**config.mk**
```make
export PLATFORM = ihp-sg13g2
export DESIGN_NAME = led_cmd_ctl
export DESIGN_NICKNAME = d
export VERILOG_FILES = /design/src/rtl/led_cmd_ctl.sv
export SDC_FILE = /design/constraint.sdc
export NUM_CORES = 1
export LEC_CHECK = 0
export BUFFER_PORTS_ARGS = -buffer_cell sg13g2_buf_4
export CAP_MARGIN = 10
export CORE_UTILIZATION = 50
export CTS_CLUSTER_DIAMETER = 150
export CTS_CLUSTER_SIZE = 8
export DETAILED_ROUTE_END_ITERATION = 10
export PLACE_DENSITY = 0.67
export SYNTH_ARGS = -nofsm -noshare
export SYNTH_HDL_FRONTEND = slang
export SYNTH_SLANG_ARGS = --single-unit
```
**constraint.sdc**
```tcl
create_clock -name clk_rx -period 1.9 [get_ports clk_rx]
set_input_delay 0.38 -clock clk_rx [delete_from_list [all_inputs] [get_ports clk_rx]]
set_output_delay 0.38 -clock clk_rx [all_outputs]
set_load 0.1 [all_outputs]
```
**src/rtl/led_cmd_ctl.sv**
```systemverilog
// led_cmd_ctl: byte-stream command parser driving NUM_CH LED banks of LED_W
// bits. Each bank is shown static, blinking, or with its halves swapped
// while the button is held. Single clock domain (clk_rx).
module led_cmd_ctl #(
  parameter int NUM_CH     = 4,
  parameter int LED_W      = 8,
  parameter int BLINK_HALF = 31_250_000,
  parameter int TIMEOUT    = 1_250_000
) (
  input  logic                    clk_rx,
  input  logic                    rst_clk_rx,
  input  logic                    btn_clk_rx,
  input  logic [7:0]              rx_data,
  input  logic                    rx_data_rdy,
  output logic [NUM_CH*LED_W-1:0] led_o,
  output logic                    cmd_done,
  output logic                    cmd_err
);

  localparam int NB    = LED_W / 8;
  localparam int HALF  = LED_W / 2;
  localparam int CNT_W = $clog2(NB + 1);
  localparam int TO_W  = $clog2(TIMEOUT + 1);
  localparam int BL_W  = $clog2(BLINK_HALF + 1);
  localparam logic [3:0] NCH = 4'(NUM_CH);

  localparam logic [1:0] M_STATIC = 2'd0;
  localparam logic [1:0] M_BLINK  = 2'd1;
  localparam logic [1:0] M_SWAP   = 2'd2;

  typedef enum logic [1:0] {S_IDLE, S_DATA, S_MODE} state_t;

  state_t             state_q, state_d;
  logic [TO_W-1:0]    to_cnt_q, to_cnt_d;
  logic [CNT_W-1:0]   byte_cnt_q, byte_cnt_d;
  logic [LED_W-1:0]   asm_q, asm_d;
  logic [2:0]         ch_q, ch_d;
  logic [LED_W-1:0]   value_q [NUM_CH];
  logic [LED_W-1:0]   value_d [NUM_CH];
  logic [1:0]         mode_q [NUM_CH];
  logic [1:0]         mode_d [NUM_CH];
  logic               done_q, done_d;
  logic               err_q, err_d;
  logic [BL_W-1:0]    bl_cnt_q;
  logic               phase_q;
  logic [NUM_CH*LED_W-1:0] led_q, led_d;

  logic [1:0]         op;
  logic [2:0]         cmd_ch;
  logic               timeout;
  logic               new_ch_ok;
  logic               cur_ch_ok;
  logic [LED_W+7:0]   shift_w;

  assign op        = rx_data[7:6];
  assign cmd_ch    = rx_data[2:0];
  assign new_ch_ok = ({1'b0, cmd_ch} < NCH);
  assign cur_ch_ok = ({1'b0, ch_q} < NCH);
  // Bytes arrive LSB first, so each new byte enters at the top and shifts down.
  assign shift_w   = {rx_data, asm_q};
  // The abort fires so that cmd_err lands TIMEOUT cycles after the last byte;
  // a strobe in that same cycle is parsed as a fresh command.
  assign timeout   = (state_q != S_IDLE) && (to_cnt_q == TO_W'(TIMEOUT - 2));

  // Command parser: next state, payload assembly, register-file updates.
  always_comb begin
    state_d    = state_q;
    to_cnt_d   = to_cnt_q;
    byte_cnt_d = byte_cnt_q;
    asm_d      = asm_q;
    ch_d       = ch_q;
    value_d    = value_q;
    mode_d     = mode_q;
    done_d     = 1'b0;
    err_d      = 1'b0;

    if (timeout) begin
      err_d    = 1'b1;
      state_d  = S_IDLE;
      to_cnt_d = '0;
    end

    if (state_q == S_IDLE || timeout) begin
      if (rx_data_rdy) begin
        case (op)
          2'b00: begin
            state_d    = S_DATA;
            byte_cnt_d = '0;
            ch_d       = cmd_ch;
            to_cnt_d   = '0;
          end
          2'b01: begin
            state_d  = S_MODE;
            ch_d     = cmd_ch;
            to_cnt_d = '0;
          end
          2'b10: begin
            if (new_ch_ok) begin
              for (int k = 0; k < NUM_CH; k++)
                if (cmd_ch == 3'(k)) value_d[k] = '0;
              done_d = 1'b1;
            end else begin
              err_d = 1'b1;
            end
          end
          default: begin
            for (int k = 0; k < NUM_CH; k++) begin
              value_d[k] = '0;
              mode_d[k]  = M_STATIC;
            end
            done_d = 1'b1;
          end
        endcase
      end
    end else if (rx_data_rdy) begin
      to_cnt_d = '0;
      if (state_q == S_DATA) begin
        asm_d = shift_w[LED_W+7:8];
        if (byte_cnt_q == CNT_W'(NB - 1)) begin
          state_d    = S_IDLE;
          byte_cnt_d = '0;
          if (cur_ch_ok) begin
            for (int k = 0; k < NUM_CH; k++)
              if (ch_q == 3'(k)) value_d[k] = shift_w[LED_W+7:8];
            done_d = 1'b1;
          end else begin
            err_d = 1'b1;
          end
        end else begin
          byte_cnt_d = byte_cnt_q + CNT_W'(1);
        end
      end else begin
        state_d = S_IDLE;
        if (cur_ch_ok && rx_data < 8'd3) begin
          for (int k = 0; k < NUM_CH; k++)
            if (ch_q == 3'(k)) mode_d[k] = rx_data[1:0];
          done_d = 1'b1;
        end else begin
          err_d = 1'b1;
        end
      end
    end else begin
      to_cnt_d = to_cnt_q + TO_W'(1);
    end
  end

  // Parser and register-file state.
  always_ff @(posedge clk_rx) begin
    if (rst_clk_rx) begin
      state_q    <= S_IDLE;
      to_cnt_q   <= '0;
      byte_cnt_q <= '0;
      asm_q      <= '0;
      ch_q       <= '0;
      done_q     <= 1'b0;
      err_q      <= 1'b0;
      for (int k = 0; k < NUM_CH; k++) begin
        value_q[k] <= '0;
        mode_q[k]  <= M_STATIC;
      end
    end else begin
      state_q    <= state_d;
      to_cnt_q   <= to_cnt_d;
      byte_cnt_q <= byte_cnt_d;
      asm_q      <= asm_d;
      ch_q       <= ch_d;
      done_q     <= done_d;
      err_q      <= err_d;
      value_q    <= value_d;
      mode_q     <= mode_d;
    end
  end

  // Free-running blink timer; phase starts on and flips at every wrap.
  always_ff @(posedge clk_rx) begin
    if (rst_clk_rx) begin
      bl_cnt_q <= '0;
      phase_q  <= 1'b1;
    end else if (bl_cnt_q == BL_W'(BLINK_HALF - 1)) begin
      bl_cnt_q <= '0;
      phase_q  <= ~phase_q;
    end else begin
      bl_cnt_q <= bl_cnt_q + BL_W'(1);
    end
  end

  // Per-channel display rendering from value, mode, phase and button.
  always_comb begin
    led_d = '0;
    for (int k = 0; k < NUM_CH; k++) begin
      case (mode_q[k])
        M_BLINK: led_d[k*LED_W +: LED_W] = phase_q ? value_q[k] : '0;
        M_SWAP:  led_d[k*LED_W +: LED_W] = btn_clk_rx ?
                   {value_q[k][HALF-1:0], value_q[k][LED_W-1:HALF]} : value_q[k];
        default: led_d[k*LED_W +: LED_W] = value_q[k];
      endcase
    end
  end

  // Registered LED drive.
  always_ff @(posedge clk_rx) begin
    if (rst_clk_rx) led_q <= '0;
    else            led_q <= led_d;
  end

  assign led_o    = led_q;
  assign cmd_done = done_q;
  assign cmd_err  = err_q;

endmodule
```
==> key figures, run 1 <==
Yosys
  • Gate Count Post-Synth: around 680
  • Sequential fraction of the synthesis area: 52.69%
  • Yosys reg bits: 126
  • Synthesized area per cell: 17.31 µm²
  • Post-synthesis cell area: ~12000 µm²
  • Post-synthesis cell type count: 34
  • Ys Warns: 1

Power
  • Max IR drop VDD: 5.963 mV
  • Register share of total power: between 40% and 50%
  • Leak pwr: 617.7 nW
  • Power density cells: 502.9 nW/µm²
  • Logic pwr share: under 10%
  • Clock share of power: 47.2%
  • NetSw: between 1 and 1.5 mW
  • Sw Ratio: 16.03%
  • Internal power: 6.210 mW

Global routing
  • Grt ovf: 0
  • Vias in the first global route: 5423
  • First-pass GRT wire length: 34290 µm
  • Total track usage: 8.187%
  • Initial antenna violation count: 0
  • Largest net degree at the start of global routing: 17

Run
  • Max-cap check violation count: 0

Placement
  • Port Buf Inserts: 45
  • Placed Cells incl. Taps: 849
  • Dpl hpwl: 15250 µm
  • Final GP Congestion: 0.4918

Clock network
  • CTS Hold Bufs: 0
  • # H-tree levels: 5
  • TritonCTS Buffers: 49
  • Worst-skew pair later-pin latency: between 0.3 and 0.4 ns
  • Clock Tree Buf Depth: 3
  • CTS resizes: 0
  • Worst-path clk slew: about 0.03 ns
  • Sink Count: 126
  • CTS tree: built
  • CTS Root Cell: buf_8

Run status
  • Failing checks: max-fanout violations
  • Status: complete, but fails checks

Detailed routing
  • DRT Metal2 WL: 11840 µm
  • DRT Pass-1 Iters: 4
  • Wire length per cell: between 20 and 25 µm
  • WL Metal4: 939 µm
  • DRT Wirelength: 21010 µm
  • DRC viols: 0
  • Via count: 5303
  • Vias per std cell: 5.879
  • Metal3 routed WL: 8216 µm
  • Initial DRC Count: roughly 310
  • Final ANT Viol Nets: 0

Die
  • Starting Density: 50.77%
  • Die height: approximately 190 µm
  • Die width: 188.1 µm
  • Die area: ~35000 µm²
  • Placeable Area: 23080 µm²
  • Io pins: 46
  • Rows: 40
  • Taps Inserted: 0

STA
  • Fin crit period: 1.736 ns
  • Max-fanout violation count: 1
  • Slew HR: 80.47%
  • Maximum clock rate: 575.9 MHz
  • Max-slew violations: 0
  • Worst slew pin tran: 0.4898 ns
  • Clock Skews: 0.005897 ns
  • Setup-failing EPs final: 0
  • Fin. Hold Viols: 0
  • Tcrit/Tclk final: 91.39%
  • Sum Neg Setup Slack: 0 ns
  • RSZ-0062 raised after global routing: false

Setup path
  • CP endpoint kind: flop
  • Worst path bufs/invs: 0
  • Kind of critical path: reg -> reg
  • Critical Path RT: 2.14 ns
  • R2R Setup Slk: 0.16 ns
  • CP arrival: just under 2 ns
  • Reg2reg start: to_cnt_q[6]
  • Slowest-stage cell, CP: nand3_1
  • Top fanout value on the critical path: 8
  • Largest stage delay, worst path: 0.42 ns
  • Reg-to-reg critical path endpoint: value_q[21]
  • Cells on worst reg2reg path: 6
  • Worst-path cell chain: nand2_1 > or4_1 > or4_1 > nand3_1 > nand3_1 > mux2_1
  • Worst path top cell family by delay: simple AND/OR/NAND/NOR gates
  • Startpoint Class: flop

Min path
  • Hold crit path type: in -> reg
  • Worst hold endpoint: ch_q[0]
  • Hold_sp: rx_data[0]
  • Hold path depth: 3

Layout
  • Syn-to-layout area delta: 25.52%
  • Antenna diodes: 0
  • Non-filler cells, final: 902
  • Nets: 914
  • Share of post-route cells with drive strength above 1: 11.86%
metrics by stage:
stage          total power, mW  setup slack (ns)  instance area [µm²]  hold slack, ns  utilization, %
2_1_floorplan            3.871            0.4315                12620          0.2704               -
3_3_place_gp             3.927            0.2111                13180          0.2823           57.09
3_5_place_dp             3.929            0.1434                13180          0.2874           57.09
4_1_cts                  7.435            0.1624                14690          0.2031           63.66
5_1_grt                  7.596          0.005240                14710          0.2006           63.73
6_report                 7.396            0.1637                14710          0.2203           63.73
sequential cells by signal (all words and copies together) (netlist names):
register,count
to_cnt_q,21
mode_q,8
phase_q,1
cmd_err,1
bl_cnt_q,25
cmd_done,1
ch_q,3
value_q,32
led_o,32
state_q,2
worst max-delay path by stage:
stage / startpoint / endpoint / slack (ns) / cells after the start
floorplan: state_q[1] / value_q[6] / 0.43 / 10
global placement: rx_data[6] / mode_q[0] / 0.21 / 7
detailed placement: rx_data[6] / mode_q[3] / 0.14 / 7
CTS: to_cnt_q[0] / value_q[21] / 0.16 / 6
global route: to_cnt_q[6] / to_cnt_q[16] / 0.005 / 10
finish: to_cnt_q[6] / value_q[21] / 0.16 / 6
cells in the final DEF, fill, tap and decap left out, types with 2 or more instances in the layout:
cell,netlist,routed
a22oi_1,43,43
mux2_1,34,34
xnor2_1,11,11
inv_1,20,22
a221oi_1,3,3
a21oi_1,33,33
tiehi,1,126
or2_1,5,5
nor3_2,4,4
and3_1,10,10
or3_1,6,6
buf_8,6,34
nor2b_1,39,39
and2_1,12,12
nand2b_1,8,8
and4_1,3,3
nor3_1,19,19
xor2_1,14,14
nand2_1,48,48
nor4_2,3,3
buf_4,5,46
nand3_1,25,25
nor2_1,87,87
o21ai_1,27,27
nor4_1,15,15
a21o_1,3,3
buf_1,32,47
dfrbpq_1,126,126
nand3b_1,6,6
nor2_2,2,2
nand4_1,18,18
or4_1,5,5
buf_16,0,16
worst register-to-register path: cells and delay by family (launching register included):
family	cells	stage delay [ns]
AND/OR/NAND/NOR	5	1.15
multiplexers	1	0.24
flip-flops	1	0.23
per-layer routing:
metal / GRT usage, % / part of all wire (%) / vias up
Metal3: 11.36 / 39 / 166
Metal4: 0.2388 / 4.5 / 2
Metal2: 22.48 / 56 / 2345
Metal1: - / - / 2790
Metal5: 0 / 0.076 / -
power by group through the flow:
stage	Combinational (mW)	Clock, mW	Sequential [mW]
after floorplan	0.184	0	3.69
after global placement	0.258	0	3.67
after detailed placement	0.259	0	3.67
after CTS	0.260	3.53	3.64
after global routing	0.292	3.66	3.64
final	0.265	3.49	3.64
final cells by class:
cell class              instances  area, µm²
tie cells                     126      914.5
multi-input cells             484       4955
clock inverters                 2      10.89
clock buffers                  49       1504
flip-flops and latches        126       6173
repair buffers                 95       1041
fillers                      1138       8372
inverters                      20      108.9
cell usage after synthesis:
library cell	number	area, µm²
a21o_1	3	38.10
a21oi_1	33	299.4
a21oi_2	1	14.52
a221oi_1	3	43.55
a22oi_1	43	466.5
and2_1	12	108.9
and3_1	10	127.0
and4_1	3	43.55
buf_1	32	232.2
buf_2	3	27.22
buf_4	5	72.58
buf_8	6	141.5
dfrbpq_1	126	6173
inv_1	20	108.9
mux2_1	34	616.9
nand2_1	48	348.4
nand2b_1	8	72.58
nand3_1	25	226.8
nand3b_1	6	76.20
nand4_1	18	196.0
nor2_1	87	631.4
nor2_2	2	21.77
nor2b_1	39	353.8
nor3_1	19	172.4
nor3_2	4	65.32
nor4_1	15	163.3
nor4_2	3	65.32
o21ai_1	27	244.9
or2_1	5	45.36
or3_1	6	76.20
or4_1	5	72.58
tiehi	1	7.258
xnor2_1	11	159.7
xor2_1	14	203.2
cells by family (layout without fill, tap and decap cells):
kind of cell,Yosys count,count (layout),share of synthesized area [%]
XOR/XNOR,25,25,3.097
flip-flops,126,126,52.69
AO/OA/AOI/OAI,110,110,9.449
buffers and inverters,66,166,4.971
multiplexers,34,34,5.266
AND/OR/NAND/NOR,315,315,24.47
other,1,126,0.06195
repair_timing:
item	CTS	global route
setup buffers	0	2
hold endpoints to repair	0	0
setup endpoints to repair	0	6
Note: power is estimated with default switching activity, not from simulation.
==> run 2, diff against run 1 <==
Settings changed: HOLD_SLACK_MARGIN from default to 0.05, PLACE_DENSITY 0.67 to 0.7.
==> key figures, run 2 (same netlist as run 1, synthesis figures left out) <==
Setup path
  • Kind of critical path: reg -> reg
  • Largest stage delay, worst path: 0.26 ns
  • Worst-path cell chain: nor4_2 > nand4_1 > nor3_2 > buf_2 > buf_1 > buf_1 > nor4_1 > o21ai_1 > a21oi_1
  • Cells on worst reg2reg path: 9
  • CP arrival: 2.02 ns
  • R2R Setup Slk: 0.12 ns
  • Top fanout value on the critical path: 8
  • Crit-path most repeated cell: buf_1
  • Slowest-stage cell, CP: nand4_1
  • Reg2reg start: to_cnt_q[8]
  • CP endpoint kind: flop
  • Startpoint Class: flop
  • Reg-to-reg critical path endpoint: to_cnt_q[16]
  • Critical Path RT: 2.13 ns

Layout
  • Multi-input combinational cell area: 4955 µm²
  • Reg area: approximately 6200 µm²
  • Fillers: 1141
  • Highest-count cells in the layout ignoring fill and taps: dfrbpq_1 (126), tiehi (126), nor2_1 (87), nand2_1 (48), buf_4 (45)
  • Antenna diodes: 0
  • Syn-to-layout area delta: 25.16%
  • Nets: 911
  • Share of post-route cells with drive strength above 1: 11.90%

Die
  • Die area: 35380 µm²
  • Rows: 40
  • Starting Density: 50.77%
  • Taps Inserted: 0
  • Die width: about 190 µm
  • Placeable Area: 23080 µm²
  • Io pins: 46
  • Die height: 188.1 µm

Min path
  • Worst hold endpoint: ch_q[0]
  • Hold path depth: 3
  • Hold crit path type: in -> reg
  • Hold_sp: rx_data[0]

Run
  • Max-cap check violation count: 0

STA
  • Tcrit/Tclk final: 93.76%
  • Max-fanout violation count: 1
  • Sum Neg Setup Slack: 0 ns
  • Max-slew violations: 0
  • Worst slew pin tran: 0.4670 ns
  • Clock Skews: 0.009811 ns
  • Slack of the critical path: 0.1185 ns
  • Fin. Hold Viols: 0
  • Fin crit period: 1.782 ns
  • Setup-failing EPs final: 0
  • Maximum clock rate: 561.3 MHz
  • RSZ-0062 raised after global routing: false
  • Slew HR: 81.37%

Clock network
  • CTS tree: built
  • Worst-skew pair later-pin latency: 0.37 ns
  • TritonCTS Buffers: 49
  • Worst-path clk slew: 0.02 ns
  • CTS resizes: 0
  • Post-CTS setup buffer count: 0
  • Clock Tree Buf Depth: 3
  • CTS Root Cell: buf_8
  • # H-tree levels: 5
  • Sink Count: approximately 130
  • CTS Hold Bufs: 0

Detailed routing
  • Initial DRC Count: 288
  • Via count: 5279
  • Wire length per cell: 22.98 µm
  • DRT Wirelength: 20660 µm
  • DRC viols: 0
  • Vias per std cell: a little under 6
  • Final ANT Viol Nets: 0
  • DRT Pass-1 Iters: 5

Global routing
  • Initial antenna violation count: 0
  • Total track usage: between 7 and 8%
  • Largest net degree at the start of global routing: 17
  • Grt ovf: 0
  • Vias in the first global route: 5348
  • First-pass GRT wire length: around 33000 µm

Power
  • Leak pwr: between 600 and 700 nW
  • Max IR drop VDD: 4.341 mV
  • Power density cells: 504.3 nW/µm²

Placement
  • Pre-CTS setup slack: 0.1528 ns
  • Final GP Congestion: 0.4873
  • Port Buf Inserts: 45
  • Dpl hpwl: between 10000 and 15000 µm

Run status
  • Status: complete, but fails checks
  • Failing checks: max-fanout violations
==> run 2: cell types whose count changed in the layout (fill, tap and decap cells not counted), sizes merged <==
cell  previous run  this run
buf            144       141
==> run 2: routing by layer <==
metal	up-vias	global-route usage (%)	wire length (µm)
Metal2	2347	20.87	11220
Metal5	-	0	32
Metal3	146	11.55	8396
Metal1	2782	-	-
Metal4	4	0.5907	1009
==> run 2: worst max path at each step <==
stage | from | to | slack [ns] | cells after the start
floorplan | state_q[1] | value_q[6] | 0.43 | 10
global placement | to_cnt_q[0] | value_q[31] | 0.18 | 6
detailed placement | to_cnt_q[0] | value_q[28] | 0.15 | 6
CTS | to_cnt_q[0] | to_cnt_q[16] | 0.15 | 9
global route | to_cnt_q[0] | to_cnt_q[2] | 0.008 | 9
finish | to_cnt_q[8] | to_cnt_q[16] | 0.12 | 9
==> run 2: per-stage QoR <==
stage	instance area [µm²]	total power, mW	util (%)	instances	hold slack, ns
2_1_floorplan	12620	3.871	-	802	0.2704
6_report	14670	7.396	63.55	899	0.2199
3_3_place_gp	13140	3.925	56.92	846	0.2845
3_5_place_dp	13150	3.931	56.98	848	0.2910
4_1_cts	14670	7.429	63.55	899	0.2048
5_1_grt	14670	7.604	63.55	899	0.2016
==> run 2: critical path: cells and delay by family (launching register included) <==
kind	cells	cell delay, ns
compound gates	2	0.18
buf+inv	3	0.50
simple gates	4	0.73
flops	1	0.22
==> run 2: final cells by class <==
cell class                 instances  share of cell area (%)
sequential                       126                   42.09
multi-input combinational        484                   33.79
clock buffer                      49                   10.26
timing repair buffer              92                   6.817
tie                              126                   6.235
inverter                          20                  0.7423
clock inverter                     2                 0.07423
==> run 2: where the power goes <==
part | total (mW) | switching [mW] | internal, mW
Combinational | 0.267 | 0.177 | 0.0901
Sequential | 3.64 | 0.0142 | 3.63
Clock | 3.49 | 0.992 | 2.49
Total | 7.40 | 1.18 | 6.21
==> run 3, diff against run 2 <==
Settings changed: CTS_BUF_LIST from default to sg13g2_buf_16.
==> key figures, run 3 (same netlist as run 1, synthesis figures left out) <==
Setup path
  • Slowest-stage cell, CP: nand3_1
  • CP endpoint kind: flop
  • Worst path bufs/invs: 1
  • Critical Path RT: 2.07 ns
  • Cells on worst reg2reg path: 7
  • Worst-path cell chain: nor4_2 > nand4_1 > nor3_2 > buf_2 > or3_1 > nand3_1 > mux2_1
  • CP arrival: 1.92 ns
  • Largest stage delay, worst path: 0.38 ns
  • Reg-to-reg critical path endpoint: value_q[25]
  • Worst path top cell family by delay: simple AND/OR/NAND/NOR gates
  • Top fanout value on the critical path: 8
  • R2R Setup Slk: 0.15 ns
  • Kind of critical path: reg -> reg
  • Startpoint Class: flop
  • Reg2reg start: to_cnt_q[0]

Layout
  • Share of post-route cells with drive strength above 1: 11.99%
  • Fillers: 1083
  • Final Util: 66.73%
  • Highest-count cells in the layout ignoring fill and taps: dfrbpq_1 (126), tiehi (126), nor2_1 (87), buf_16 (49), nand2_1 (48)
  • Nets: roughly 900
  • Non-filler cells, final: 901
  • Syn-to-layout area delta: 31.43%
  • Antenna diodes: 0

Global routing
  • First-pass GRT wire length: 34390 µm
  • Largest net degree at the start of global routing: 17
  • Grt ovf: 0
  • Initial antenna violation count: 0
  • Vias in the first global route: approximately 5400
  • Total track usage: 8.280%

Power
  • Leak pwr: roughly 600 nW
  • Clock share of power: 55.7%
  • Internal power: 7.451 mW
  • Max IR drop VDD: 6.232 mV
  • Register share of total power: between 40% and 50%
  • Power density cells: 574.0 nW/µm²
  • NetSw: 1.389 mW
  • Logic pwr share: under 10%
  • Sw Ratio: roughly 16%

Detailed routing
  • DRT Wirelength: 21380 µm
  • Via count: approximately 5300
  • DRC viols: 0
  • Vias per std cell: 5.896
  • Wire length per cell: 23.73 µm
  • DRT Pass-1 Iters: 5
  • Final ANT Viol Nets: 0
  • Initial DRC Count: 324

Run status
  • Failing checks: max-fanout violations
  • Status: complete, but fails checks

Placement
  • Pre-CTS setup slack: 0.1528 ns
  • Final GP Congestion: 0.4873
  • Placed Cells incl. Taps: roughly 850
  • Port Buf Inserts: 45
  • Dpl hpwl: 14880 µm

Min path
  • Hold_sp: rx_data[0]
  • Hold path depth: 3
  • Hold crit path type: in -> reg
  • Worst hold endpoint: ch_q[0]

STA
  • Max-slew violations: 0
  • RSZ-0062 raised after global routing: false
  • Slack of the critical path: 0.1526 ns
  • Fin crit period: 1.747 ns
  • Clock Skews: 0.02197 ns
  • Sum Neg Setup Slack: 0 ns
  • Tcrit/Tclk final: 91.97%
  • Max-fanout violation count: 1
  • Fin. Hold Viols: 0
  • Worst slew pin tran: ~0.46 ns
  • Slew HR: approximately four fifths
  • Maximum clock rate: 572.3 MHz
  • Setup-failing EPs final: 0

Die
  • Die width: 188.1 µm
  • Starting Density: between 50% and 60%
  • Placeable Area: 23080 µm²
  • Io pins: 46
  • Rows: 40
  • Die height: 188.1 µm
  • Taps Inserted: 0
  • Die area: between 30000 and 40000 µm²

Clock network
  • Worst-skew pair later-pin latency: 0.30 ns
  • Worst-path clk slew: 0.02 ns
  • Sink Count: 126
  • CTS Root Cell: buf_16
  • TritonCTS Buffers: 49
  • CTS tree: built
  • Clock Tree Buf Depth: 3
  • CTS Hold Bufs: 0
  • # H-tree levels: 5
  • CTS resizes: 0

Run
  • Max-cap check violation count: 0
run 3: worst max path at each step:
stage,slack (ns),depth (start not counted),end,startpoint
global route,0.07,7,value_q[24],to_cnt_q[0]
global placement,0.18,6,value_q[31],to_cnt_q[0]
detailed placement,0.15,6,value_q[28],to_cnt_q[0]
finish,0.15,7,value_q[25],to_cnt_q[0]
CTS,0.14,9,to_cnt_q[16],to_cnt_q[0]
floorplan,0.43,10,value_q[6],state_q[1]
run 3: per-layer routing:
layer	wire, µm	track usage, %	share of wire (%)	vias to the layer above
Metal4	830	0.4776	3.9	0
Metal2	12110	22.32	57	2408
Metal1	-	-	-	2783
Metal5	0	0	0	-
Metal3	8440	11.63	39	121
run 3: layout make-up:
type | count | area (µm²) | share of cell area, %
inverters | 20 | 108.9 | 0.7069
multi-input cells | 484 | 4955 | 32.17
tie cells | 126 | 914.5 | 5.938
clock inverters | 2 | 10.89 | 0.07069
flip-flops and latches | 126 | 6173 | 40.08
clock buffers | 49 | 2223 | 14.43
repair buffers | 94 | 1016 | 6.598
run 3: power groups by stage:
stage | clock, mW | sequential [mW] | combinational, mW
after floorplan | 0 | 3.69 | 0.184
after detailed placement | 0 | 3.67 | 0.261
after global routing | 5.12 | 3.65 | 0.296
after global placement | 0 | 3.67 | 0.256
final | 4.92 | 3.65 | 0.269
after CTS | 4.97 | 3.65 | 0.263
run 3: what timing repair did:
| item | CTS | global route |
|---|---|---|
| endpoints found under the hold margin | 0 | 0 |
| endpoints found under the setup margin | 0 | 1 |
| setup buffers | 0 | 2 |
run 3: through the flow:
stage	area (µm²)	hold slack [ns]	power, mW
after detailed placement	13150	0.2910	3.931
after floorplan	12620	0.2704	3.871
after global placement	13140	0.2845	3.925
after global routing	15400	0.2454	9.062
final	15400	0.2950	8.840
after CTS	15380	0.2756	8.877
run 3: tightest hold or removal path: stages:
cell and delay, ns:
buf_4 0.07, nand3_1 0.04, a21oi_1 0.05
